### config.mk
export PLATFORM = asap7
export DESIGN_NAME = in_port_fifo
export DESIGN_NICKNAME = d
export VERILOG_FILES = /design/src/rtl/in_port_fifo.sv
export SDC_FILE = /design/constraint.sdc
export NUM_CORES = 1
export LEC_CHECK = 0
export BUFFER_PORTS_ARGS = -buffer_cell BUFx2_ASAP7_75t_R
export CAP_MARGIN = 10
export CORE_ASPECT_RATIO = 0.6
export CORE_MARGIN = 1
export CORE_UTILIZATION = 35
export CORNER = TC
export CTS_BUF_LIST = BUFx16f_ASAP7_75t_R
export DETAILED_ROUTE_END_ITERATION = 10
export SETUP_SLACK_MARGIN = 20.0
export SYNTH_ARGS = -nofsm -noshare
export SYNTH_HDL_FRONTEND = slang
export SYNTH_SLANG_ARGS = --single-unit
### constraint.sdc
# times in ps, capacitances in fF
create_clock -name clk -period 300 [get_ports clk]
set_clock_uncertainty 5 [all_clocks]
set_input_delay 45 -clock clk [delete_from_list [all_inputs] [get_ports clk]]
set_output_delay 45 -clock clk [all_outputs]
set_load 1 [all_outputs]
### src/rtl/in_port_fifo.sv
`default_nettype none
// ============================================================================
// Module   : in_port_fifo
// Brief    : External-device input port; valid/ready push into a circular
//            FIFO, zero-latency head read and pop for the IN instruction.
// Revision : 1.0 - initial release
// ============================================================================
module in_port_fifo #(
    parameter int WIDTH = 16,
    parameter int DEPTH = 4
) (
    input  logic                     clk,
    input  logic                     rst,
    input  logic [WIDTH-1:0]         ext_data,
    input  logic                     ext_valid,
    output logic                     ext_ready,
    input  logic                     read_enable,
    output logic [WIDTH-1:0]         read_data,
    output logic                     data_avail,
    output logic [$clog2(DEPTH):0]   count,
    output logic                     underflow,
    input  logic                     clear_underflow
);

    localparam int             c_aw         = $clog2(DEPTH);
    localparam int             c_cw         = c_aw + 1;
    localparam logic [c_cw-1:0] c_full_count = c_cw'(DEPTH);

    logic [WIDTH-1:0] mem_q [DEPTH];
    logic [c_aw-1:0]  wr_ptr_q, wr_ptr_d;
    logic [c_aw-1:0]  rd_ptr_q, rd_ptr_d;
    logic [c_cw-1:0]  count_q, count_d;
    logic             underflow_q, underflow_d;

    logic w_full;
    logic w_empty;
    logic w_push;
    logic w_pop;

    // Full/empty come from the occupancy counter so pointer equality never matters.
    assign w_full  = (count_q == c_full_count);
    assign w_empty = (count_q == '0);
    assign w_push  = ext_valid && !w_full;
    assign w_pop   = read_enable && !w_empty;

    always_comb begin
        wr_ptr_d    = wr_ptr_q;
        rd_ptr_d    = rd_ptr_q;
        count_d     = count_q;
        underflow_d = underflow_q;

        if (w_push) begin
            wr_ptr_d = wr_ptr_q + c_aw'(1);
        end
        if (w_pop) begin
            rd_ptr_d = rd_ptr_q + c_aw'(1);
        end

        case ({w_push, w_pop})
            2'b10:   count_d = count_q + c_cw'(1);
            2'b01:   count_d = count_q - c_cw'(1);
            default: count_d = count_q;
        endcase

        // An underflowing read takes priority over a same-cycle clear.
        if (read_enable && w_empty) begin
            underflow_d = 1'b1;
        end else if (clear_underflow) begin
            underflow_d = 1'b0;
        end
    end

    always_ff @(posedge clk or negedge rst) begin
        if (!rst) begin
            wr_ptr_q    <= '0;
            rd_ptr_q    <= '0;
            count_q     <= '0;
            underflow_q <= 1'b0;
        end else begin
            wr_ptr_q    <= wr_ptr_d;
            rd_ptr_q    <= rd_ptr_d;
            count_q     <= count_d;
            underflow_q <= underflow_d;
        end
    end

    // Storage needs no reset; emptiness is tracked by the counter.
    always_ff @(posedge clk) begin
        if (w_push) begin
            mem_q[wr_ptr_q] <= ext_data;
        end
    end

    assign ext_ready  = !w_full;
    assign data_avail = !w_empty;
    assign count      = count_q;
    assign underflow  = underflow_q;
    assign read_data  = w_empty ? '0 : mem_q[rd_ptr_q];

endmodule
`default_nettype wire

==> reports/results.txt, run 1 <==
Die Y-Extent: 11.4 um
Leak Pwr: 52.5 nW
Drt pass-1 iters: 4
Syn-to-layout area delta: 18.4%
Drt total wl: 1190 um
Synth cell types: 29
Post-synthesis adder-cell area fraction: 0%
M4 WL: 129 um
Largest net degree at the start of global routing: 37
Worst hold-check path type: in -> reg
Skew-Pair Late Insertion Delay: 47 ps
M2 Wirelength: 536 um
Number of global-route vias before repair: 3405
Total power: 0.00191 W
Worst VDD drop: 10100 uV
Critical Path End Type: output pin
XOR/XNOR Fraction of Synth Area: 1.24%
Seq/Total Area, Yosys: 41.9%
Worst-Margin Slew: 83.8 ps
Post-layout minimum cycle time: 300 ps
Row Count: 34
Setup Crit Path Kind: reg -> out
Power per cell area: 31100 nW/um^2
Placed instance area: 56.1 sq um
Fill count: 722
Critical-path maximum fanout: 9
CP startpoint kind: flop
Top Metal Used: M5
CTS clk-pin slew, worst paths: 11 ps
Final Setup Violations: 0
IO Pins: 43
Largest family of logic cells by synthesized area: compound AO/OA/AOI/OAI gates
CTS Root Cell: BUFx16f
Max-Cap Viols: 0
Multi-input logic area: 25.0 sq um
FF+latch count, synth: 72
First-pass GRT wire length: 1840 um
DIE WIDTH: 17.7 um
Overflow after GRT: 0
Num CTS Buffers: 9
Gr usage total: 7.17%
Pre-CTS setup slack: 28.4 ps
Die area: 202 sq um
Post-Layout Cell Count: 525
Tcrit/Tclk final: 99.8%
Slew Viols, Final: 0
Final instance area: 61.3 sq um
Cells after synthesis: 399
GPL Wtd Cong: 0.538
Port bufs: 42
Compound-gate portion of the synthesized area: 25.1%
Starting Density: 36.0%
Min setup slack post-route: 0.451 ps
# clock sinks: 72
FMAX: 3340 MHz
CTS tree: built
Placeable Area: 144 sq um
Hold violation count in the final report: 0
Slew headroom: 73.8%
Vias per cell: 7.26
DRT antenna net count: 0
Vias after detailed routing: 3812
DP Wirelength: 737 um
Share of post-route cells with drive strength above 1: 45.7%
RSZ-0062 raised after global routing: true
Avg Inst Size Synth: 0.130 sq um
CP required: 250 ps
Clock buffer depth: 2
Routed WL per cell: 2.27 um
FF/Latch Area: 21.7 sq um
Cell Area, Synth: 51.8 sq um
Simple-gate share of the synthesized area: 21.4%
H-tree depth: 3
M3 WL: 501 um
Initial detailed-routing violation count: 46
DRC viols: 0
# nets final: 473
Final core utilization: 42.6%
Status: finished clean
Ys Warns: 1
Data arrival, critical path: 250 ps
Antenna diodes: 0
Placed Cells: 502
## stage by stage
| step | setup TNS, ps | hold WS [ps] |
|---|---|---|
| floorplan | 0 | 18.8 |
| global placement | 0 | 40.7 |
| detailed placement | 0 | 41.3 |
| CTS | 0 | 0.930 |
| global route | -77.4 | 0.466 |
| finish | 0 | 2.51 |
## placed cells by master (no fill, tap or decap), types with 6 or more instances in the layout
cell,n
DFFHQNx1,64
AND3x1,19
INVx1,54
OR3x1,6
AND4x1,32
BUFx2,38
NAND2x2,6
BUFx3,17
AO21x2,45
NAND2x1,46
BUFx16f,11
DFFASRHQNx1,8
INVx2,6
OA21x2,32
OA211x2,33
TIEHIx1,8
## metal layers
| layer | GRT usage, % | vias up |
|---|---|---|
| M6 | 0 | 0 |
| M2 | 18.8 | 2091 |
| M5 | 1.72 | 0 |
| M1 | - | 1456 |
| M3 | 12.2 | 232 |
| M4 | 2.55 | 33 |
| M7 | 0 | - |
## path summary, 6_finish.rpt
kind | slack [ps] | depth (start not counted) | endpoint | start
max in group asynchronous | 268 | 2 | wr_ptr_q[0] | rst
min in group asynchronous | 8 | 2 | count[2] | rst
setup / recovery | 0.5 | 6 | read_data[4] | rd_ptr_q[0]
setup reg to reg | 34 | 5 | wr_ptr_q[1] | count[2]
hold / removal | 3 | 2 | underflow | clear_underflow
hold reg to reg | 49 | 1 | mem_q[1][4] | mem_q[1][4]
## critical path, stage by stage, from the launching register on
cell and delay, ps:
DFFASRHQNx1 57, BUFx6f 26, BUFx16f 23, NAND2x1 11, OA211x2 35, OA21x2 25
BUFx2 20
## power by group
group / total, W / switching [W] / leakage [nW] / internal [W]
sequential: 0.000620 / 0.0000860 / 16.0 / 0.000534
clock: 0.000363 / 0.000130 / 5.47 / 0.000233
combinational: 0.000924 / 0.000427 / 31.0 / 0.000497
## synth_stat cells
cell type / count / share of area, %
OA211x2: 33 / 7.4
BUFx3: 3 / 0.51
DFFHQNx1: 64 / 36
AND2x2: 1 / 0.17
AOI21x1: 3 / 0.68
NOR2x1: 2 / 0.34
BUFx2: 18 / 2.5
INVx1: 55 / 4.6
INVx3: 1 / 0.14
OR3x1: 6 / 1.0
NAND2x1: 51 / 8.6
NAND3x1: 1 / 0.31
INVx4: 1 / 0.17
OA21x2: 32 / 6.3
BUFx4f: 2 / 0.45
DFFASRHQNx1: 8 / 5.9
NAND2x2: 1 / 0.28
OA31x2: 1 / 0.42
OAI22x1: 1 / 0.28
AO31x2: 1 / 0.45
AO21x1: 4 / 0.68
INVx2: 1 / 0.11
AND3x1: 19 / 3.2
AO21x2: 45 / 8.9
XNOR2x2: 4 / 1.2
BUFx6f: 6 / 1.7
AND4x1: 32 / 6.3
NAND3x2: 2 / 1.1
TIEHIx1: 1 / 0.085
## layout make-up
cell class	instances	area share, %
multi-input combinational	239	40.8
sequential	72	35.4
timing repair buffer	64	9.85
clock buffer	10	5.23
inverter	58	4.31
tap	68	3.24
clock inverter	6	0.618
tie	8	0.571
## sequential cells by signal, summed over array words and instances (netlist names)
name / flops
count: 3
wr_ptr_q: 2
rd_ptr_q: 2
underflow: 1
mem_q: 64
## cell families after synthesis
| group | count (synthesis) |
|---|---|
| AOI/OAI and AO/OA | 120 |
| xor gates and xnor gates | 4 |
| buffers and inverters | 87 |
| DFF | 72 |
| other | 1 |
| and+or+nand+nor | 115 |
## timing repair
| item | 4_1_cts | 5_1_grt |
|---|---|---|
| gates resized for setup | 23 | 0 |
| hold endpoints to repair | 8 | 0 |
| gates cloned | 3 | 0 |
| setup endpoints to repair | 17 | 16 |
| hold buffers | 1 | 0 |
| setup buffers | 3 | 0 |
Note: power is estimated with default switching activity, not from simulation.
==> run 2, diff against run 1 <==
- CORE_UTILIZATION: 35 -> 25
- GPL_TIMING_DRIVEN: default -> 0
- SETUP_SLACK_MARGIN: 20.0 -> 2.0
==> run 2 against run 1 <==
Net effect:
- the flow now finishes with violations (setup timing)
- setup slack worse by 6.2 ps
- cell area up 5.1%
- flip-flop and latch count unchanged
- global-route usage down 0.96 points
- sequential power down 0.8%
- core utilization down 10 points
- critical endpoint is now read_data[6]
- largest power group unchanged
- highest routed layer is now M6
==> reports/results.txt, run 2 (synthesis results as in run 1) <==
Post-layout minimum cycle time: 306 ps (+6.20 ps)
DIE WIDTH: 20.6 um (+16%)
Cells along the critical path: BUFx3 -> BUFx6f -> OA211x2 -> OA21x2 -> BUFx3
Total power: 0.00203 W (+6.4%)
Worst-Margin Slew: 84.7 ps (+0.925 ps)
Final instance area: 64.4 sq um (+5.1%)
First-pass GRT wire length: 2090 um (+13%)
Setup Crit Path Kind: reg -> out
Crit path max-delay family: buffers and inverters
Share of post-route cells with drive strength above 1: 47.6% (+1.9 points)
Die area: 270 sq um (+34%)
Syn-to-layout area delta: 24.5%
RSZ-0062 raised after global routing: true
Worst VDD drop: 8480 uV (-16%)
Starting Density: 25.9% (-10 points)
# nets final: 497 (+5.1%)
Critical-path maximum fanout: 5 (-4)
GPL Wtd Cong: 0.564 (+4.8%)
Max-Cap Viols: 0 (unchanged)
Register share of total power: 30.3% (-2.2 points)
Tcrit/Tclk final: 102% (+2.1 points)
Violated checks: setup timing
Max reg flops: 64 (unchanged)
Data arrival, critical path: 256 ps (+6 ps)
Port bufs: 42 (unchanged)
Crit path largest cell delay: 70 ps (+13 ps)
Pint: 0.00136 W (+7.3%)
FMAX: 3270 MHz (-2.0%)
CTS tree: built
# clock sinks: 72 (unchanged)
M3 WL: 559 um (+12%)
Largest net degree at the start of global routing: 14 (-62%)
Sw Ratio: 33.2% (-0.53 points)
Vias after detailed routing: 4030 (+5.7%)
Buf+Inv Stages, Crit Path: 3 (unchanged)
Initial detailed-routing violation count: 124 (+170%)
Worst hold-check path type: in -> async
Slew Viols, Final: 0 (unchanged)
Clock power share: 20.4% (+1.4 points)
Most frequent cells in the layout: DFFHQNx1, INVx1, NAND2x1, AO21x2, BUFx2
DP Wirelength: 973 um (+32%)
Net Switching: 0.000673 W (+4.7%)
Drt total wl: 1370 um (+15%)
IO Pins: 43 (unchanged)
Leak Pwr: 56.4 nW (+7.4%)
Most repeated library cell on the critical path: BUFx3
Row Count: 40 (+18%)
Critical-path top delay cell: DFFASRHQNx1
Combinational fraction of design power: 49.3% (+0.9 points)
M4 WL: 159 um (+23%)
Vias per cell: 7.18 (-1.1%)
Placed instance area: 57.5 sq um (+2.3%)
Final Setup Violations: 16 (+16)
CP required: 250 ps (about the same)
DRC viols: 0 (unchanged)
CTS clk-pin slew, worst paths: 11 ps (about the same)
CTS Root Cell: BUFx16f
Gr usage total: 6.21% (-0.96 points)
DRT antenna net count: 0 (unchanged)
Min setup slack post-route: -5.75 ps (-6.20 ps)
Fill count: 904 (+25%)
Critical Path End Type: output pin
Hold violation count in the final report: 0 (unchanged)
Skew-Pair Late Insertion Delay: 48 ps (about the same)
CP startpoint kind: flop
H-tree depth: 3 (unchanged)
Number of global-route vias before repair: 3754 (+10%)
Most common cell after layout, fill and taps aside: DFFHQNx1
Clock buffer depth: 2 (unchanged)
Power per cell area: 31500 nW/um^2 (+1.2%)
Num CTS Buffers: 9 (unchanged)
Slew headroom: 73.5% (-0.29 points)
Routed WL per cell: 2.44 um (+7.5%)
Drt pass-1 iters: 4 (unchanged)
Die Y-Extent: 13.1 um (+15%)
Overflow after GRT: 0 (unchanged)
Status: complete, but fails checks
Antenna diodes: 0 (unchanged)
Biggest register: mem_q
M2 Wirelength: 612 um (+14%)
Placeable Area: 200 sq um (+39%)
R2R Setup Slk: 14 ps (-19 ps)
-- run 2: changes by cell type in the layout (fill, tap and decap cells not counted), sizes merged --
cell,delta
BUF,+26
CKINVDC,+1
INV,-3
-- run 2: through the flow --
| stage | hold WS [ps] | worst slack, ps | instances | utilization, % | setup TNS [ps] |
|---|---|---|---|---|---|
| after floorplan | 18.8 | 33.0 | 406 | - | 0 |
| after global routing | 7.79 | -12.0 | 561 | 32.2 | -158 |
| after detailed placement | 41.3 | -10.6 | 528 | 28.7 | -76.1 |
| after CTS | 6.58 | -5.81 | 560 | 32.1 | -47.4 |
| after global placement | 40.8 | -8.59 | 528 | 28.7 | -58.2 |
| final | 7.54 | -5.75 | 561 | 32.2 | -50.4 |
-- run 2: area by class of cell --
type	count	area (sq um)	area share, %
multi-input cells	239	24.7	38.4
repair buffers	59	4.94	7.67
flip-flops and latches	72	21.7	33.7
plain buffers	29	3.40	5.27
clock buffers	12	3.85	5.97
clock inverters	4	0.496	0.769
well taps	80	2.33	3.62
inverters	58	2.65	4.12
tie cells	8	0.350	0.543
-- run 2: what timing repair did --
action                                 4_1_cts  5_1_grt
pin swaps                                   12        0
hold buffers                                 2        0
cloned                                       1        1
setup buffers                               13        0
setup endpoints to repair                   17       20
endpoints found under the hold margin        9        0
resized for setup                           41        3
-- run 2: final timing paths --
check,from,end,cells after the start
hold / removal,rst,underflow,2
max in group asynchronous,rst,wr_ptr_q[1],2
hold reg to reg,mem_q[1][4],mem_q[1][4],1
setup reg to reg,wr_ptr_q[1],mem_q[2][11],5
min in group clk,clear_underflow,underflow,3
setup / recovery,rd_ptr_q[1],read_data[6],5
-- run 2: power by group through the flow --
stage / Clock (W) / Sequential, W / Combinational (W)
after floorplan: 0 / 0.000618 / 0.000696
after global placement: 0 / 0.000628 / 0.000869
after detailed placement: 0 / 0.000631 / 0.000880
after CTS: 0.000415 / 0.000616 / 0.000996
after global routing: 0.000425 / 0.000623 / 0.00105
final: 0.000413 / 0.000615 / 0.00100
-- run 2: metal layers --
| metal | part of all wire [%] | track usage (%) | up-vias |
|---|---|---|---|
| M1 | - | - | 1504 |
| M2 | 45 | 15.9 | 2208 |
| M3 | 41 | 10.3 | 275 |
| M4 | 12 | 2.60 | 39 |
| M5 | 2.7 | 1.77 | 4 |
| M6 | 0.073 | 0 | 0 |
| M7 | 0 | 0 | - |
-- run 2: worst reg2reg max path, stage by stage, from the launching register on --
cell         delay [ps]
DFFASRHQNx1          72
BUFx4f               37
INVx1                50
BUFx2                52
AND4x1               40
AO21x2               17
==> run 3, diff against run 2 <==
==> constraint.sdc (replaced) <==
# times in ps, capacitances in fF
create_clock -name clk -period 370 [get_ports clk]
set_clock_uncertainty 5 [all_clocks]
set_input_delay 55.5 -clock clk [delete_from_list [all_inputs] [get_ports clk]]
set_output_delay 55.5 -clock clk [all_outputs]
set_load 10 [all_outputs]
==> run 3 against run 2 <==
Net effect:
- critical endpoint unchanged
- sequential power shrank 19%
- total power down 13%
- non-clock buffer count decreased by 12
- first-iteration DRC count is 5.6% lower
- sequential share of layout area increased by 1.1 points
- flip-flop and latch count stayed put
- the run now ends clean
- cell area is 3.1% lower
- combinational power fell by 6%
- largest power group unchanged
==> reports/results.txt, run 3 (synthesis results as in run 1) <==
Status: finished clean
RSZ-0062 raised after global routing: false
Clock buffer depth: 2 (unchanged)
Worst-Margin Slew: 86.8 ps (+2.04 ps)
Total power: 0.00177 W (-13%)
DIE WIDTH: 20.6 um (unchanged)
Share of post-route cells with drive strength above 1: 45.8% (-1.8 points)
Routed WL per cell: 2.46 um (+0.54%)
CTS clk-pin slew, worst paths: 11 ps (about the same)
GPL Wtd Cong: 0.564 (unchanged)
FF/Latch Area: 21.7 sq um (unchanged)
Largest net degree at the start of global routing: 14 (unchanged)
Setup TNS: 0 ps (+50.4 ps)
Worst r2r src: wr_ptr_q[0]
Vias per cell: 7.35 (+2.3%)
Die area: 270 sq um (unchanged)
Worst VDD drop: 7110 uV (-16%)
DP Wirelength: 973 um (unchanged)
Most repeated library cell on the critical path: BUFx2
Placeable Area: 200 sq um (unchanged)
Vias after detailed routing: 4035 (+0.12%)
Instance count on the critical path: 6 (+1)
Critical-path top delay cell: DFFASRHQNx1
Hold buffer count at cts: 0 (-2)
IO Pins: 43 (unchanged)
Fill count: 903 (-0.11%)
Drt total wl: 1350 um (-1.6%)
Number of global-route vias before repair: 3659 (-2.5%)
Starting Density: 25.9% (unchanged)
Crit path largest cell delay: 57 ps (-13 ps)
Data arrival, critical path: 298 ps (+42 ps)
CP required: 310 ps (+59 ps)
H-tree depth: 3 (unchanged)
Critical-path maximum fanout: 10 (+5)
Num CTS Buffers: 9 (unchanged)
CTS tree: built
Most common cell after layout, fill and taps aside: DFFHQNx1
R2R Setup Slk: 77 ps (+63 ps)
Critical Path End Type: output pin
RR Endpoint: mem_q[1][14]
# nets final: 485 (-2.4%)
Antenna diodes: 0 (unchanged)
CTS Root Cell: BUFx16f
Slew Viols, Final: 0 (unchanged)
Register-to-Register Path Depth: 5 (unchanged)
Hold violation count in the final report: 0 (unchanged)
FMAX: 2790 MHz
Slew headroom: 72.9% (-0.64 points)
Tcrit/Tclk final: 97.0%
Post-layout minimum cycle time: 359 ps
DRC viols: 0 (unchanged)
Overflow after GRT: 0 (unchanged)
Syn-to-layout area delta: 20.6%
Crit path max-delay family: buffers and inverters
Buf+Inv Stages, Crit Path: 3 (unchanged)
Leak Pwr: 53.1 nW (-5.7%)
Gr usage total: 6.09% (-0.12 points)
DRT antenna net count: 0 (unchanged)
Die Y-Extent: 13.1 um (unchanged)
CP startpoint kind: flop
Skew-Pair Late Insertion Delay: 48 ps (about the same)
Multi-input logic area: 24.7 sq um (unchanged)
Most frequent cells in the layout: DFFHQNx1, INVx1, BUFx2, NAND2x1, AO21x2
Biggest register: mem_q
Power per cell area: 28400 nW/um^2 (-9.9%)
# clock sinks: 72 (unchanged)
Port bufs: 42 (unchanged)
Initial detailed-routing violation count: 117 (-5.6%)
Cells along the critical path: BUFx2 -> BUFx4f -> NAND2x1 -> OA211x2 -> OA21x2 -> BUFx2
Max reg flops: 64 (unchanged)
Worst hold-check path type: in -> async
Setup Crit Path Kind: reg -> out
Final Setup Violations: 0 (-16)
Row Count: 40 (unchanged)
Drt pass-1 iters: 4 (unchanged)
Fin Hold WS: 1.89 ps (-5.64 ps)
Max-Cap Viols: 0 (unchanged)
First-pass GRT wire length: 2040 um (-2.2%)
[run 3: layout make-up]
| class | count | area share, % |
|---|---|---|
| multi-input cells | 239 | 39.6 |
| flip-flops and latches | 72 | 34.8 |
| clock buffers | 12 | 6.17 |
| repair buffers | 47 | 5.68 |
| plain buffers | 29 | 4.51 |
| inverters | 58 | 4.20 |
| well taps | 80 | 3.74 |
| clock inverters | 4 | 0.794 |
| tie cells | 8 | 0.561 |
[run 3: how the worst max path moves through the flow]
stage / from / end
detailed placement: count[0] / read_data[11]
finish: rd_ptr_q[0] / read_data[6]
global placement: count[0] / read_data[11]
CTS: rd_ptr_q[0] / read_data[6]
floorplan: count[2] / read_data[10]
global route: rd_ptr_q[0] / read_data[5]
[run 3: routing by layer]
metal | wire, um | track usage (%)
M2 | 598 | 15.6
M3 | 556 | 10.0
M4 | 152 | 2.57
M5 | 39 | 1.77
M6 | 0 | 0
M7 | 0 | 0
[run 3: what timing repair did]
item,in CTS,in global routing
endpoints found under the setup margin,17,8
gates resized for setup,3,6
setup buffers,5,0
gates cloned,0,0
pin swaps,0,0
[run 3: power breakdown]
part | switching (W) | internal (W)
registers | 0.0000651 | 0.000433
logic | 0.000549 | 0.000390
clock network | 0.000109 | 0.000225
[run 3: stage by stage]
step / setup WS (ps) / util [%] / cells / cell area [sq um]
2_1_floorplan: 37.6 / - / 406 / 52.1
3_3_place_gp: 34.4 / 28.7 / 528 / 57.5
3_5_place_dp: 32.4 / 28.7 / 528 / 57.5
4_1_cts: 6.70 / 31.1 / 549 / 62.3
5_1_grt: 2.59 / 31.2 / 549 / 62.4
6_report: 11.3 / 31.2 / 549 / 62.4
